==> src/rtl/systolic_skew_feeder.sv <==
// Input FIFO plus diagonal skew stage feeding multi_mode_buffer.input_data.
// Lane i of each popped vector appears i+1 cycles after the pop; a tile's last vector triggers a drain and done.
module systolic_skew_feeder #(
    parameter int DATA_WIDTH        = 8,
    parameter int NUMBER_OF_BUFFERS = 4,
    parameter int FIFO_DEPTH        = 4
) (
    input  logic                                    clk,
    input  logic                                    rst,
    input  logic [DATA_WIDTH*NUMBER_OF_BUFFERS-1:0] in_data,
    input  logic                                    in_valid,
    input  logic                                    in_last,
    output logic                                    in_ready,
    output logic [DATA_WIDTH*NUMBER_OF_BUFFERS-1:0] out_data,
    output logic [NUMBER_OF_BUFFERS-1:0]            out_lane_valid,
    output logic                                    busy,
    output logic                                    done
);
    localparam int N  = NUMBER_OF_BUFFERS;
    localparam int DW = DATA_WIDTH;
    localparam int AW = $clog2(FIFO_DEPTH);
    localparam int CW = $clog2(N + 1);
    localparam logic [AW:0]   PTR_ONE  = (AW + 1)'(1);
    localparam logic [CW-1:0] CNT_LOAD = CW'(N);
    localparam logic [CW-1:0] CNT_ONE  = CW'(1);

    typedef struct packed {
        logic              last;
        logic [N*DW-1:0]   data;
    } entry_t;

    typedef enum logic [1:0] {IDLE, STREAM, DRAIN} state_t;

    entry_t        mem_q [FIFO_DEPTH];
    entry_t        mem_d [FIFO_DEPTH];
    logic [AW:0]   wr_ptr_q, wr_ptr_d, rd_ptr_q, rd_ptr_d;
    state_t        state_q, state_d;
    logic [CW-1:0] cnt_q, cnt_d;
    logic          full, empty, push, pop;
    entry_t        head;
    logic [N-1:0][DW-1:0] lane_in;

    // Extra pointer MSB separates full from empty when the index bits match.
    assign empty    = (wr_ptr_q == rd_ptr_q);
    assign full     = (wr_ptr_q[AW] != rd_ptr_q[AW]) && (wr_ptr_q[AW-1:0] == rd_ptr_q[AW-1:0]);
    assign in_ready = !full;
    assign push     = in_valid && !full;
    assign pop      = !empty && (state_q != DRAIN);
    assign head     = mem_q[rd_ptr_q[AW-1:0]];
    assign busy     = (state_q != IDLE);

    always_comb begin
        mem_d    = mem_q;
        wr_ptr_d = wr_ptr_q;
        rd_ptr_d = rd_ptr_q;
        if (push) begin
            mem_d[wr_ptr_q[AW-1:0]] = '{last: in_last, data: in_data};
            wr_ptr_d = wr_ptr_q + PTR_ONE;
        end
        if (pop) begin
            rd_ptr_d = rd_ptr_q + PTR_ONE;
        end
    end

    always_ff @(posedge clk) begin
        mem_q <= mem_d;
    end

    always_comb begin
        state_d = state_q;
        cnt_d   = cnt_q;
        done    = 1'b0;
        case (state_q)
            IDLE, STREAM: begin
                if (pop) begin
                    if (head.last) begin
                        state_d = DRAIN;
                        cnt_d   = CNT_LOAD;
                    end else begin
                        state_d = STREAM;
                    end
                end
            end
            DRAIN: begin
                cnt_d = cnt_q - CNT_ONE;
                // Counter hits 1 exactly when lane N-1 of the last vector is on out_data.
                if (cnt_q == CNT_ONE) begin
                    done    = 1'b1;
                    state_d = IDLE;
                end
            end
            default: begin
                state_d = IDLE;
                cnt_d   = '0;
            end
        endcase
    end

    always_ff @(posedge clk or posedge rst) begin
        if (rst) begin
            state_q  <= IDLE;
            cnt_q    <= '0;
            wr_ptr_q <= '0;
            rd_ptr_q <= '0;
        end else begin
            state_q  <= state_d;
            cnt_q    <= cnt_d;
            wr_ptr_q <= wr_ptr_d;
            rd_ptr_q <= rd_ptr_d;
        end
    end

    // Cycles without a pop inject a zero/invalid bubble that skews like real data.
    always_comb begin
        for (int i = 0; i < N; i++) begin
            lane_in[i] = pop ? head.data[i*DW +: DW] : '0;
        end
    end

    for (genvar i = 0; i < N; i++) begin : g_lane
        logic [i:0][DW-1:0] data_q, data_d;
        logic [i:0]         vld_pipe_q, vld_pipe_d;

        always_comb begin
            data_d        = data_q;
            vld_pipe_d    = vld_pipe_q;
            data_d[0]     = lane_in[i];
            vld_pipe_d[0] = pop;
            for (int k = 1; k <= i; k++) begin
                data_d[k]     = data_q[k-1];
                vld_pipe_d[k] = vld_pipe_q[k-1];
            end
        end

        always_ff @(posedge clk or posedge rst) begin
            if (rst) begin
                data_q     <= '0;
                vld_pipe_q <= '0;
            end else begin
                data_q     <= data_d;
                vld_pipe_q <= vld_pipe_d;
            end
        end

        assign out_data[i*DW +: DW] = data_q[i];
        assign out_lane_valid[i]    = vld_pipe_q[i];
    end
endmodule

==> config.mk <==
export PLATFORM = asap7
export DESIGN_NAME = systolic_skew_feeder
export DESIGN_NICKNAME = d
export VERILOG_FILES = /design/src/rtl/systolic_skew_feeder.sv
export SDC_FILE = /design/constraint.sdc
export NUM_CORES = 1
export LEC_CHECK = 0
export BUFFER_PORTS_ARGS = -buffer_cell BUFx2_ASAP7_75t_R
export CAP_MARGIN = 25
export CORE_MARGIN = 1.5
export CORE_UTILIZATION = 60
export CORNER = TC
export CTS_CLUSTER_SIZE = 12
export DETAILED_ROUTE_END_ITERATION = 6
export PLACE_DENSITY = 0.86
export SLEW_MARGIN = 15
export SYNTH_ARGS = -nofsm -noshare
export SYNTH_HDL_FRONTEND = slang
export SYNTH_SLANG_ARGS = --single-unit
==> constraint.sdc <==
# times in ps, capacitances in fF
create_clock -name clk -period 440 [get_ports clk]
set_clock_uncertainty 5 [all_clocks]
set_input_delay 22 -clock clk [delete_from_list [all_inputs] [get_ports clk]]
set_output_delay 22 -clock clk [all_outputs]
set_load 2 [all_outputs]
# After elaboration in Yosys (flattened, before gate mapping)
# Index checks and enable logic that the tools add are counted.
totals:
  inputBits: 36
  elab_cells: 74
  regBits: 233
op_classes:
  addsub: 3
  eq_ne: 10
  n_bitwise: 2
  order_cmp: 3
  reduce_logical: 11
  muxes: 19
op_table:
  columns: ["operator", "n"]
  rows:
  - ["$bwmux W132", 1]
  - ["$mux W33", 3]
  - ["$bmux W33 S2", 1]
  - ["$demux W33 S2", 1]
  - ["$mux W8", 4]
  - ["$ne A2 B2 Y1 const B", 4]
  - ["$add A3 B1 Y3 const B", 2]
  - ["$ge A3 B3 Y1 const B", 2]
  - ["$mux W2", 3]
  - ["$mux W3", 2]
  - ["$not A2 Y3", 2]
  - ["$pmux W3 S2", 1]
  - ["$logic_and A1 B1 Y1", 4]
  - ["$pmux W2 S2", 1]
  - ["$reduce_and A2 Y1", 2]
  - ["$eq A3 B1 Y1 const B", 1]
  - ["$eq A3 B3 Y1", 1]
  - ["$lt A3 B1 Y1 const B", 1]
  - ["$sub A3 B1 Y3 const B", 1]
  - ["$eq A2 B1 Y1 const B", 1]
  - ["$eq A2 B2 Y1", 1]
  - ["$eq A2 B2 Y1 const B", 1]
  - ["$logic_not A1 Y1", 2]
  - ["$logic_not A2 Y1", 1]
  - ["4 further kinds", 5]

# Longest topological paths before layout
# Gate-level depths: netlist (run 1).
depth:
  ltp_word: 7
  depth_mapped: 7
  depth_no_buf: 4

# Worst setup path after synthesis (run 1)
# No wires, ideal clock.
synth_timing:
  path_kind: "reg2reg"
  from: "reg rd_ptr_q[0]"
  to: "reg mem_q[22] (netlist bit)"
  path_buffers: 2
  t_required_ps: 415.2
  period_less_slack_ps: 262.8
  setup_time_ps: 19.8
  setup_slack_ps: 177.2
  stages_incl_launch_ff: 7
  t_arrival_ps: 238.0
  cell_sequence: "DFFASRHQNx1 > BUFx6f > XOR2x2 > OA31x2 > BUFx3 > AND3x1 > AO21x1"
synth_via:
  elab_chain_len: 4
synth_lines:
  columns: ["item", "line", "rtl"]
  rows:
  - ["from (decl)", "36", "logic [AW:0] wr_ptr_q, wr_ptr_d, rd_ptr_q, rd_ptr_d;"]
  - ["from (signal assigned)", "109", "rd_ptr_q <= rd_ptr_d;"]
  - ["$eq A2 B2 Y1", "45", "assign full = (wr_ptr_q[AW] != rd_ptr_q[AW]) && (wr_ptr_q[AW-1:0] == rd_ptr_q[AW-1:0]);"]
  - ["$logic_and A1 B1 Y1", "45", null]
  - ["$logic_not A1 Y1", "47", "assign push = in_valid && !full;"]
  - ["$logic_and A1 B1 Y1", "47", null]
  - ["to (signal assigned)", "66", "mem_q <= mem_d;"]
  - ["to (decl)", "34", "entry_t mem_q [FIFO_DEPTH];"]
# No other way between the ends.
# A chain may end at the register's enable or synchronous reset.

# Worst setup path in the final report (run 1)
layout_timing:
  from: "reg rd_ptr_q[0]"
  to: "reg mem_q[109] (netlist bit)"
# Same word-level chain as after synthesis.

==> results of run 1 <==
## worst max-delay path by stage
stage	endpoint	start	cells after the start
finish	mem_q[109]$_DFFE_PP_	rd_ptr_q[0]$_DFFE_PP0P_	7
global route	mem_q[103]$_DFFE_PP_	rd_ptr_q[0]$_DFFE_PP0P_	7
CTS	mem_q[103]$_DFFE_PP_	rd_ptr_q[0]$_DFFE_PP0P_	7
detailed placement	mem_q[63]$_DFFE_PP_	rd_ptr_q[0]$_DFFE_PP0P_	5
global placement	mem_q[34]$_DFFE_PP_	rd_ptr_q[0]$_DFFE_PP0P_	5
floorplan	cnt_q[0]$_DFFE_PP0P_	rst	1
## routing by layer
layer  track usage  vias to the layer above  wire length [microns]
M1               -                     3542                      -
M2           0.202                     4931                    820
M3           0.200                      594                   1280
M4          0.0167                       85                    278
M5          0.0218                        0                     80
M6               0                        0                      0
M7               0                        -                      0
## flip-flops by register name, indices dropped and copies added (netlist names)
register and flops:
mem_q 132, state_q 2, g_lane.vld_pipe_q 4, rd_ptr_q 3, out_data 24, g_lane.data_q 8, cnt_q 3, wr_ptr_q 3
g_lane.data_d 48
## what timing repair did
action	CTS	global route
hold buffers	137	0
hold endpoints to repair	191	0
setup buffers	0	0
## power groups by stage
stage	Sequential [mW]	Combinational, mW	Clock, mW
finish	1.25	1.33	0.456
global route	1.26	1.39	0.479
CTS	1.25	1.32	0.458
detailed placement	1.27	1.25	0
global placement	1.26	1.24	0
floorplan	1.24	1.16	0
## stage by stage
| step | instances | utilization | setup slack (ps) | power [mW] |
|---|---|---|---|---|
| global route | 1374 | 0.723 | 82.7 | 3.14 |
| finish | 1374 | 0.723 | 94.9 | 3.04 |
| floorplan | 1054 | - | 162 | 2.40 |
| CTS | 1374 | 0.723 | 99.3 | 3.03 |
| detailed placement | 1189 | 0.649 | 107 | 2.52 |
| global placement | 1189 | 0.649 | 112 | 2.50 |
## area by class of cell
| type | instances | area (sq um) |
|---|---|---|
| inverter | 193 | 8.49 |
| fill | 1000 | 61.8 |
| clock inverter | 1 | 0.350 |
| multi-input combinational | 476 | 47.5 |
| tie | 95 | 4.16 |
| clock buffer | 47 | 6.12 |
| tap | 110 | 3.21 |
| sequential | 227 | 74.5 |
| timing repair buffer | 225 | 16.8 |
## worst max-delay path: stages, from the launching register on
cell	delay (ps)
DFFASRHQNx1	67
BUFx3	41
XNOR2x1	38
AO31x2	63
BUFx6f	49
NAND2x1	19
OA21x2	24
BUFx2	17
## synthesized netlist by cell type (2+ instances only)
master       instances
AND2x2               4
AND3x1              37
AO21x1              21
AO21x2              14
AO31x2               2
AO32x1               2
BUFx12f              4
BUFx2               40
BUFx3               15
BUFx6f               4
DFFASRHQNx1         95
DFFHQNx1           132
INVx1              192
NAND2x1            102
NOR2x2               2
OA211x2             66
OA21x2             132
OAI21x1              3
OR2x2                2
OR3x1               70
XNOR2x1              2
XNOR2x2              4
XOR2x2               5
## cell families (layout without fill, tap and decap cells)
kind of cell | Yosys count | after routing | share of synthesized area
AOI/OAI and AO/OA | 244 | 244 | 0.191
DFF | 227 | 227 | 0.546
other | 1 | 95 | 0.000321
and+or+nand+nor | 221 | 221 | 0.144
buffers and inverters | 256 | 466 | 0.105
xor gates and xnor gates | 11 | 11 | 0.0132
==> results.txt, run 1 <==
- The flow ran to the end, and the final reports show no timing, DRC or antenna violations.
* Combinational fraction of design power: 0.439
* Total Routed Length: 2460 microns
- Cell area after placement: 145 sq um
- The repair_antennas step left the layout with diodes totalling 0.
- Type of origin of the critical path: flop
- Root buf cell: BUFx4
- Number of violations reported at the end of detailed-routing iteration 0: 206
- Global Route Usage Sum: 0.0909
* Routed length per instance: 1.79 microns
* Die width: 18.1 microns
- The number of pins exceeding their max-slew limit in the final report was 0.
- Clock network fraction of total power: 0.150
* Ratio of final minimum period to clock period: 0.784
* Slew @ Worst Pin: 258 ps
* Shortest period the worst path allows: 345 ps
- The core region is 223 sq um.
* Clock tree sinks: 227
- Reg2Reg Depth: 7
- Synthesis handed over a netlist of 960 instances.
- Cell internal power dissipation: 2.04 mW
* Die H: 18.1 microns
- Cell depth of the worst min-delay path: 6
- Final Instance Area: 161 sq um
- Pwr per Cell Area: 18800 mW/mm^2
- After clock tree synthesis, the clock-pin slew on the worst setup and hold paths is 16 ps.
- Number of buffers inserted during clock tree synthesis: 26
- Sequential fraction of the synthesis area: 0.546
- Post-cts gate resize count: 0
- Maximum count of clock buffers along a single path: 3
- Largest area contributor in the netlist: DFFHQNx1
- Number of standard-cell rows in the floorplan: 55
- Of the total power, the share spent switching nets is 0.327.
- Routed via count divided by cell count: 6.66
- Input and output buffers added on the ports amount to 74.
* R2r startpoint: rd_ptr_q[0]$_DFFE_PP0P_
- Routed vias: 9152
- Syn Area/Cell: 0.142 sq um
* Peak clock frequency supported by timing: 2900 MHz
- Synth warn: 1
- On the final layout, the worst hold slack is 8.43 ps.
- Global routing finished with a remaining overflow of 0.
- In this run the most critical hold path is launched from in_data[20].
- Count of unresolved DRC violations after routing: 0
- Antenna Violating Nets Remaining: 0
- Compared with the post-synthesis result, the final layout area differs by 18.2%.
* Detailed placement HPWL: 1420 microns
- Counting flops and latches in the post-synthesis netlist gives 227.
- After synthesis, the share of flip-flops with an asynchronous set or reset is 0.419.
* Count of unique library cells instantiated by Yosys: 33
- Syn Std Cell Area: 136 sq um
- Kind of capture point of the worst setup path: flop
- Max-cap violations in this run came to 0.
- The analysis attributes to cell leakage a power of 118 nW.
- Commonest register cell after synthesis: DFFHQNx1
* Required time worst endpoint: 517 ps
- Maximum number of pins on one net before global-route repair: 118
- The analysis attributes to net switching a power of 0.993 mW.
* Vias in the first global route: 8589
* Area of the die: 327 sq um
- For this configuration, the core starts out at a cell density of 0.612.
- Setup violations remaining at the end of the flow were counted as 0.
* GPL Wtd Cong: 0.530
- Fin. Hold Viols: 0
* Share of layout cells above drive strength 1: 0.402
* Reg2Reg Setup Slack: 95 ps
- Clock tree from TritonCTS: built
* Worst IR Drop VDD: 7.46 mV
- For the worst-skew pair, the clock arrives at the later sink with an insertion delay of 97 ps.
* Worst relative slew slack: 0.195
- Setup repair after global routing missed its margin: no
* Area share of the largest cell type after synthesis: 0.282
- The final layout contains 1280 nets.
* Endpoint arrival time on the critical path: 422 ps
- Endpoint with the worst hold slack: mem_q[20]$_DFFE_PP_
- The critical path is of the flop to flop type.
- The library cell used most frequently in the layout, excluding fill and tap cells, is BUFx2.
- In this run the number of H-tree levels came out at 1.
- Boundary pin count: 75
* Class of the tightest hold or removal check: input pin to flop
- CP Max Fanout: 24
- In the layout the commonest cells are 226 x BUFx2, 191 x INVx1, 132 x OA21x2, 132 x DFFHQNx1, 102 x NAND2x1.
* Number of iterations in the first detailed-routing pass: 4
- The endpoint identified for the worst register-to-register timing path is mem_q[109]$_DFFE_PP_.
* Post-Route Setup TNS: 0 ps
- Wire length of the first global-routing pass: 3990 microns
- Of the total power, registers draw 0.411.
- Top post-synthesis cells by area: DFFHQNx1 28%, DFFASRHQNx1 26%, OA21x2 9.9%
Note: power is estimated with default switching activity, not from simulation.
==> run 2: changes to the inputs <==
Settings changed: CORE_UTILIZATION 60 to 54, PLACE_DENSITY 0.86 to 0.82.
Clock period 440 ps to 280 ps, I/O delays scaled along.
==> run 2 against run 1 <==
  * Clock power increased by 65%
  * Critical path depth decreased by 3
  * Utilization down 5.5 points
  * Final area is 3.0% higher
  * Power up 62%
  * Sequential cell count stayed put
==> results.txt, run 2 (synthesized netlist as in run 1, its figures left out) <==
- Setup repair after global routing could not meet its margin everywhere.
- The worst hold path terminates at mem_q[31]$_DFFE_PP_.
- Number of iterations in the first detailed-routing pass: 4
- For this block, the via count after detailed routing is 9280.
* Area of the die: 357 sq um
- The count of nets left with antenna violations once routing finished came out at 0.
- The floorplan step set the die height to 18.9 microns.
- Clock tree synthesis found a total of 227 sinks.
* Worst relative slew slack: 0.557
- Final max-slew violation count: 0
* Routed length per instance: 1.79 microns
- Share of layout cells above drive strength 1: 0.421
* Worst slack on hold paths: 3.71 ps
* Core Footprint: 249 sq um
- CP Max Fanout: 2
- For this run, design rule violations remaining after detail routing come to 0.
* Final Instance Area: 166 sq um
- Cell area after placement: 148 sq um
- In this run the horizontal extent of the chip is 18.9 microns.
- STA classifies the critical path startpoint as a flop.
* R2r startpoint: wr_ptr_q[0]$_DFFE_PP0P_
- Post-layout nets: 1321
- Maximum cell stage delay along the critical path: 65 ps
- Final core area utilization: 0.668
- Leaving out fill and tap cells, the most frequent cell in the layout is BUFx2.
* Global Route Usage Sum: 0.0848
- The share of total power dissipated in sequential elements is 0.395.
- The worst-case IR drop observed on VDD is 13.6 mV.
- Across the run, the number of max-cap violations was 0.
- The number of global-route vias before repair is 8481.
- Commonest cells after routing, fill and taps aside: 226 x BUFx2, 190 x INVx1, 132 x OA21x2, 132 x DFFHQNx1, 102 x NAND2x1
- Initial core utilization: 0.548
- The analysis attributes to cell leakage a power of 125 nW.
- For this design the ratio of total power to cell area is 29600 mW/mm^2.
* Number of buffers inserted during clock tree synthesis: 26
- The number of antenna diodes in the final layout is 0.
* Endpoint arrival time on the critical path: 260 ps
* Start point of the worst hold path: in_data[31]
- Setup slack on the critical path of the routed design comes to 0.515 ps.
- The register with the most flip-flops in the layout has 132 of them.
- Max stage delay cell, worst path: DFFASRHQNx1
- Clock network fraction of total power: 0.154
- Net switching fraction of the power: 0.322
- Based on the critical path, the design can be clocked at up to 3580 MHz.
* Quantity of I/O buffers inserted on ports: 74
* Ratio of final minimum period to clock period: 0.998
- In this run the core area contains 58 standard-cell rows.
- Detailed placement finished with a half-perimeter wire length of 1550 microns.
* Reg2Reg Setup Slack: 0.9 ps
* Worst slack at placement: 10.8 ps
- Number of violations reported at the end of detailed-routing iteration 0: 221
- Outcome: completed
- The worst register-to-register path ends at mem_q[97]$_DFFE_PP_.
- Signed area change from the synthesized netlist to the final layout: 21.8%
- Area of combinational cells with multiple inputs: 47.5 sq um
* Routed via count divided by cell count: 6.53
- Clock tree from TritonCTS: built
* Final count of negative-setup-slack endpoints: 0
* Boundary pin count: 75
* Root buf cell: BUFx4
- After global routing the overflow that remains totals 0.
* Clock network latency to the later pin of the worst-skew pair: 97 ps
- At the pin with the least slew margin, the transition time is 142 ps.
- Across the whole layout, storage elements account for 74.5 sq um.
- The worst path needs 279 ps of the cycle, external delays included.
- After filler insertion, the fill cell instance count of the layout stands at 1175.
- Kind of capture point of the worst setup path: output port
- Net switching power: 1.58 mW
- Along the worst hold path, the cell count comes to 6.
- The longest clock path from root to sink contains 3 buffers.
* Required time worst endpoint: 261 ps
- Reg2Reg Depth: 7
* Cell internal power dissipation: 3.33 mW
* Fin. Hold Viols: 0
- CTS built an H-tree with a depth of 1.
- Wire length of the first global-routing pass: 4120 microns
- Class of the tightest hold or removal check: input pin to flop
- Type of the worst setup path: flop to output port
- After clock tree synthesis, the clock-pin slew on the worst setup and hold paths is 16 ps.
* Register ranked first by flip-flop count: mem_q
- For this block, the routed nets add up to 2540 microns of wire.
- List of cells traversed by the critical path: XOR2x2, AND3x1, INVx1, BUFx3
- Combinational fraction of design power: 0.452
- At the end of routability-driven placement, the weighted congestion stood at 0.541.
- Maximum number of pins on one net before global-route repair: 39
## run 2: critical path, delay by kind of cell (launching register included)
family | cells | cell delay [ps]
buffers and inverters | 2 | 31
flip-flops | 1 | 65
XOR/XNOR | 1 | 41
AND/OR/NAND/NOR | 1 | 28
## run 2: layout make-up
cell class	count	share of cell area
well taps	116	0.0204
repair buffers	266	0.128
clock buffers	48	0.0404
tie cells	95	0.0250
inverters	193	0.0512
multi-input cells	476	0.286
flip-flops and latches	227	0.449
## run 2: timing repair
| item | in CTS | in global routing |
|---|---|---|
| endpoints found under the setup margin | 2 | 13 |
| pin swaps | 3 | 2 |
| endpoints found under the hold margin | 228 | 2 |
| setup buffers | 12 | 1 |
| resized for setup | 2 | 3 |
| hold buffers | 139 | 2 |
| gates cloned | 0 | 0 |
## run 2: per-layer routing
| layer | track usage | vias to the layer above | wire length (microns) |
|---|---|---|---|
| M1 | - | 3623 | - |
| M4 | 0.0145 | 67 | 292 |
| M5 | 0.0169 | 0 | 58 |
| M7 | 0 | - | 0 |
| M2 | 0.199 | 4996 | 897 |
| M6 | 0 | 0 | 0 |
| M3 | 0.182 | 594 | 1290 |
## run 2: power groups by stage
stage | logic (mW) | clock network, mW | registers [mW]
3_3_place_gp | 2.07 | 0 | 1.97
4_1_cts | 2.20 | 0.757 | 1.94
3_5_place_dp | 2.09 | 0 | 1.98
2_1_floorplan | 1.83 | 0 | 1.95
5_1_grt | 2.32 | 0.789 | 1.96
6_report | 2.22 | 0.754 | 1.94
## run 2: how the worst max path moves through the flow
stage	startpoint	to	slack, ps	cells past startpoint
floorplan	rst	cnt_q[0]$_DFFE_PP0P_	10	1
global placement	wr_ptr_q[2]$_DFFE_PP0P_	mem_q[57]$_DFFE_PP_	17	5
detailed placement	rd_ptr_q[2]$_DFFE_PP0P_	mem_q[87]$_DFFE_PP_	11	5
CTS	rd_ptr_q[2]$_DFFE_PP0P_	in_ready	-1	4
global route	rd_ptr_q[2]$_DFFE_PP0P_	in_ready	-9	4
finish	rd_ptr_q[2]$_DFFE_PP0P_	in_ready	0.5	4
## run 2: per-stage QoR
step / total power [mW] / instances / TNS [ps]
finish: 4.91 / 1421 / 0
global route: 5.07 / 1421 / -12.7
CTS: 4.90 / 1418 / -0.956
detailed placement: 4.07 / 1219 / 0
global placement: 4.04 / 1219 / 0
floorplan: 3.78 / 1054 / 0
==> run 3: changes to the inputs <==
Settings changed: BUFFER_PORTS_ARGS -buffer_cell BUFx2_ASAP7_75t_R to not set, CORE_UTILIZATION 54 to 57, DONT_BUFFER_PORTS set to 1, PLACE_DENSITY 0.82 to 0.83.
==> run 3 against run 2 <==
  * Hold slack better by 3.9 ps
  * The flow now finishes with violations (setup timing)
  * Combinational power down 3%
  * Clock power down 2%
  * Critical path depth up 1
  * Sequential power about the same
  * Via count down 0.40%
  * Worst setup slack worse by 17 ps
  * Sequential cell count unchanged
  * Routed wire length up 2.3%
  * Power down 1.5%
  * First-iteration DRC count down 18%
  * Largest power group unchanged
  * Register-to-register slack worse by 17 ps
==> results.txt, run 3 (synthesized netlist as in run 1, its figures left out) <==
* Register ranked first by flip-flop count: mem_q
- Type of the worst setup path: flop to flop
- Max-cap check violation count: 0
- Die width: 18.5 microns
- Commonest cells after routing, fill and taps aside: 190 x INVx1, 186 x BUFx2, 132 x OA21x2, 132 x DFFHQNx1, 102 x NAND2x1
- Signed area change from the synthesized netlist to the final layout: 19.7%
* Die H: 18.5 microns
* Final count of negative-setup-slack endpoints: 8
- Number of cells in the design after placement: 1143
- In the post-route analysis, the smallest setup slack over all paths is -16.0 ps.
* CP Max Fanout: 72
- Power spread over the standard cell area amounts to 29600 mW/mm^2.
- Port buffering added 0 buffers.
* Slew @ Worst Pin: 169 ps
- Combinational fraction of design power: 0.445
* Type of origin of the critical path: flop
- Leakage power summed over all cells: 121 nW
- Maximum number of pins on one net before global-route repair: 73
- Wire length of the first global-routing pass: 4210 microns
* Count of unresolved DRC violations after routing: 0
* Initial core utilization: 0.584
- Post-layout power: 4.84 mW
* Worst IR Drop VDD: 15.9 mV
* Number of violations reported at the end of detailed-routing iteration 0: 182
- The congestion estimate from routability-driven global placement came to 0.543.
- The routed design could run at a clock period as short as 296 ps.
- Detailed placement HPWL: 1560 microns
- Clock-pin slew of the registers on the worst-case setup and hold paths: 17 ps
* Cell area after placement: 142 sq um
- Area of the die: 341 sq um
- Clock tree synthesis selected as its root buffer the cell BUFx4.
* Reg2Reg Setup Slack: -16 ps
- The min-delay analysis places its worst path in the category input pin to flop.
- Ratio of final minimum period to clock period: 1.06
- In this run the number of H-tree levels came out at 1.
- Clock tree sinks: 227
- Routed vias: 9243
* Number of diodes: 0
- The number of buffers and inverters on the critical path is 2.
- Final core area utilization: 0.699
* Remaining global-route overflow: 0
* Filler instances: 1028
- Outcome: finished, violations left
- At the end of the flow, the number of nets in the layout was 1281.
- Timing analysis after detailed placement gives a worst setup slack of 4.20 ps.
- Data on the critical path is required at its endpoint by 351 ps.
- Traced cell by cell, the critical path runs through BUFx3, BUFx12f, NAND2x1, OA211x2, OA21x2.
- Number of flip-flops under the largest register name: 132
* Worst relative slew slack: 0.473
* Setup repair after global routing missed its margin: yes
- Clock network latency to the later pin of the worst-skew pair: 97 ps
- Derived from the worst setup path, the maximum achievable clock frequency is 3380 MHz.
* Cell class contributing the biggest share of worst-path delay: flip-flops
* Routed length per instance: 1.89 microns
* Vias in the first global route: 8777
- Summed over all nets, the switching power comes to 1.59 mW.
* Final Instance Area: 163 sq um
* Global Route Usage Sum: 0.0913
- TritonCTS built the clock tree.
* Kind of capture point of the worst setup path: flop
- The floorplan has 56 rows.
- Wires add up to 2600 microns.
- Final max-slew violation count: 0
* Final non-filler cell total: 1377
- Net switching fraction of the power: 0.328
- The checks that failed: setup timing.
- The clock passes through at most 3 buffers.
- For this run, the slowest stage of the critical path takes 72 ps.
- Number of buffers inserted during clock tree synthesis: 27
* Fin. Hold Viols: 0
- Clock network fraction of total power: 0.153
* Commonest non-fill, non-tap cell in the layout: INVx1
- Data arrives at the worst endpoint at 367 ps.
- The core region is 234 sq um.
* Antenna Violating Nets Remaining: 0
- Max stage delay cell, worst path: DFFASRHQNx1
- Routed via count divided by cell count: 6.71
* Part of the power in registers: 0.402
- Internal power comes to 3.25 mW.
- Of the cells placed in the final design, the portion with a size suffix greater than 1 is 0.404.
- Before antenna repair, the detailed router went through 4 iterations.
- Boundary pin count: 75
## run 3: area by class of cell
class | instances | area [sq um] | share of cell area
Tap cell | 112 | 3.27 | 0.0200
Clock buffer | 45 | 6.23 | 0.0382
Sequential cell | 227 | 74.5 | 0.457
Clock inverter | 4 | 0.510 | 0.00313
Tie cell | 95 | 4.16 | 0.0255
Multi-Input combinational cell | 476 | 47.6 | 0.292
Inverter | 193 | 8.53 | 0.0523
Timing Repair Buffer | 225 | 18.4 | 0.113
## run 3: power by group through the flow
| stage | Combinational [mW] | Clock (mW) | Sequential, mW |
|---|---|---|---|
| floorplan | 1.83 | 0 | 1.95 |
| finish | 2.15 | 0.740 | 1.94 |
| CTS | 2.11 | 0.741 | 1.94 |
| global route | 2.25 | 0.775 | 1.96 |
| global placement | 1.98 | 0 | 1.97 |
| detailed placement | 2.01 | 0 | 1.98 |
## run 3: final timing paths
| path | start | end | cells after the start |
|---|---|---|---|
| hold / removal | in_data[9] | mem_q[108]$_DFFE_PP_ | 6 |
| setup / recovery | rd_ptr_q[1]$_DFFE_PP0P_ | g_lane[1].data_d[13]$_DFF_PP0_ | 5 |
| max in group asynchronous | rst | g_lane[3].data_d[15]$_DFF_PP0_ | 7 |
| hold reg to reg | g_lane[2].data_d[20]$_DFF_PP0_ | out_data[20]$_DFF_PP0_ | 1 |
| min in group asynchronous | rst | out_data[31]$_DFF_PP0_ | 6 |
| setup reg to reg | rd_ptr_q[1]$_DFFE_PP0P_ | g_lane[1].data_d[13]$_DFF_PP0_ | 5 |
## run 3: tightest hold or removal path: stages
cell and delay, ps:
BUFx2 15, BUFx2 17, BUFx2 17, BUFx2 17, BUFx2 21, OA21x2 23
## run 3: routing by layer
metal  vias up  GRT usage  wire (microns)
M7           -          0               0
M5           0     0.0213              73
M3         600      0.201            1360
M1        3543          -               -
M6           0          0               0
M4          79     0.0156             286
M2        5021      0.205             874
## run 3: repair_timing
| item | in CTS | in global routing |
|---|---|---|
| hold endpoints to repair | 230 | 0 |
| setup buffers | 8 | 1 |
| hold buffers | 176 | 0 |
| pin swaps | 1 | 2 |
| resized for setup | 2 | 10 |
| endpoints found under the setup margin | 2 | 29 |
## run 3: through the flow
step | TNS, ps | hold slack (ps)
after floorplan | 0 | 19.8
after global placement | 0 | 14.5
after detailed placement | 0 | 16.1
after CTS | 0 | 4.97
after global routing | -24.9 | 3.89
final | -74.8 | 7.58
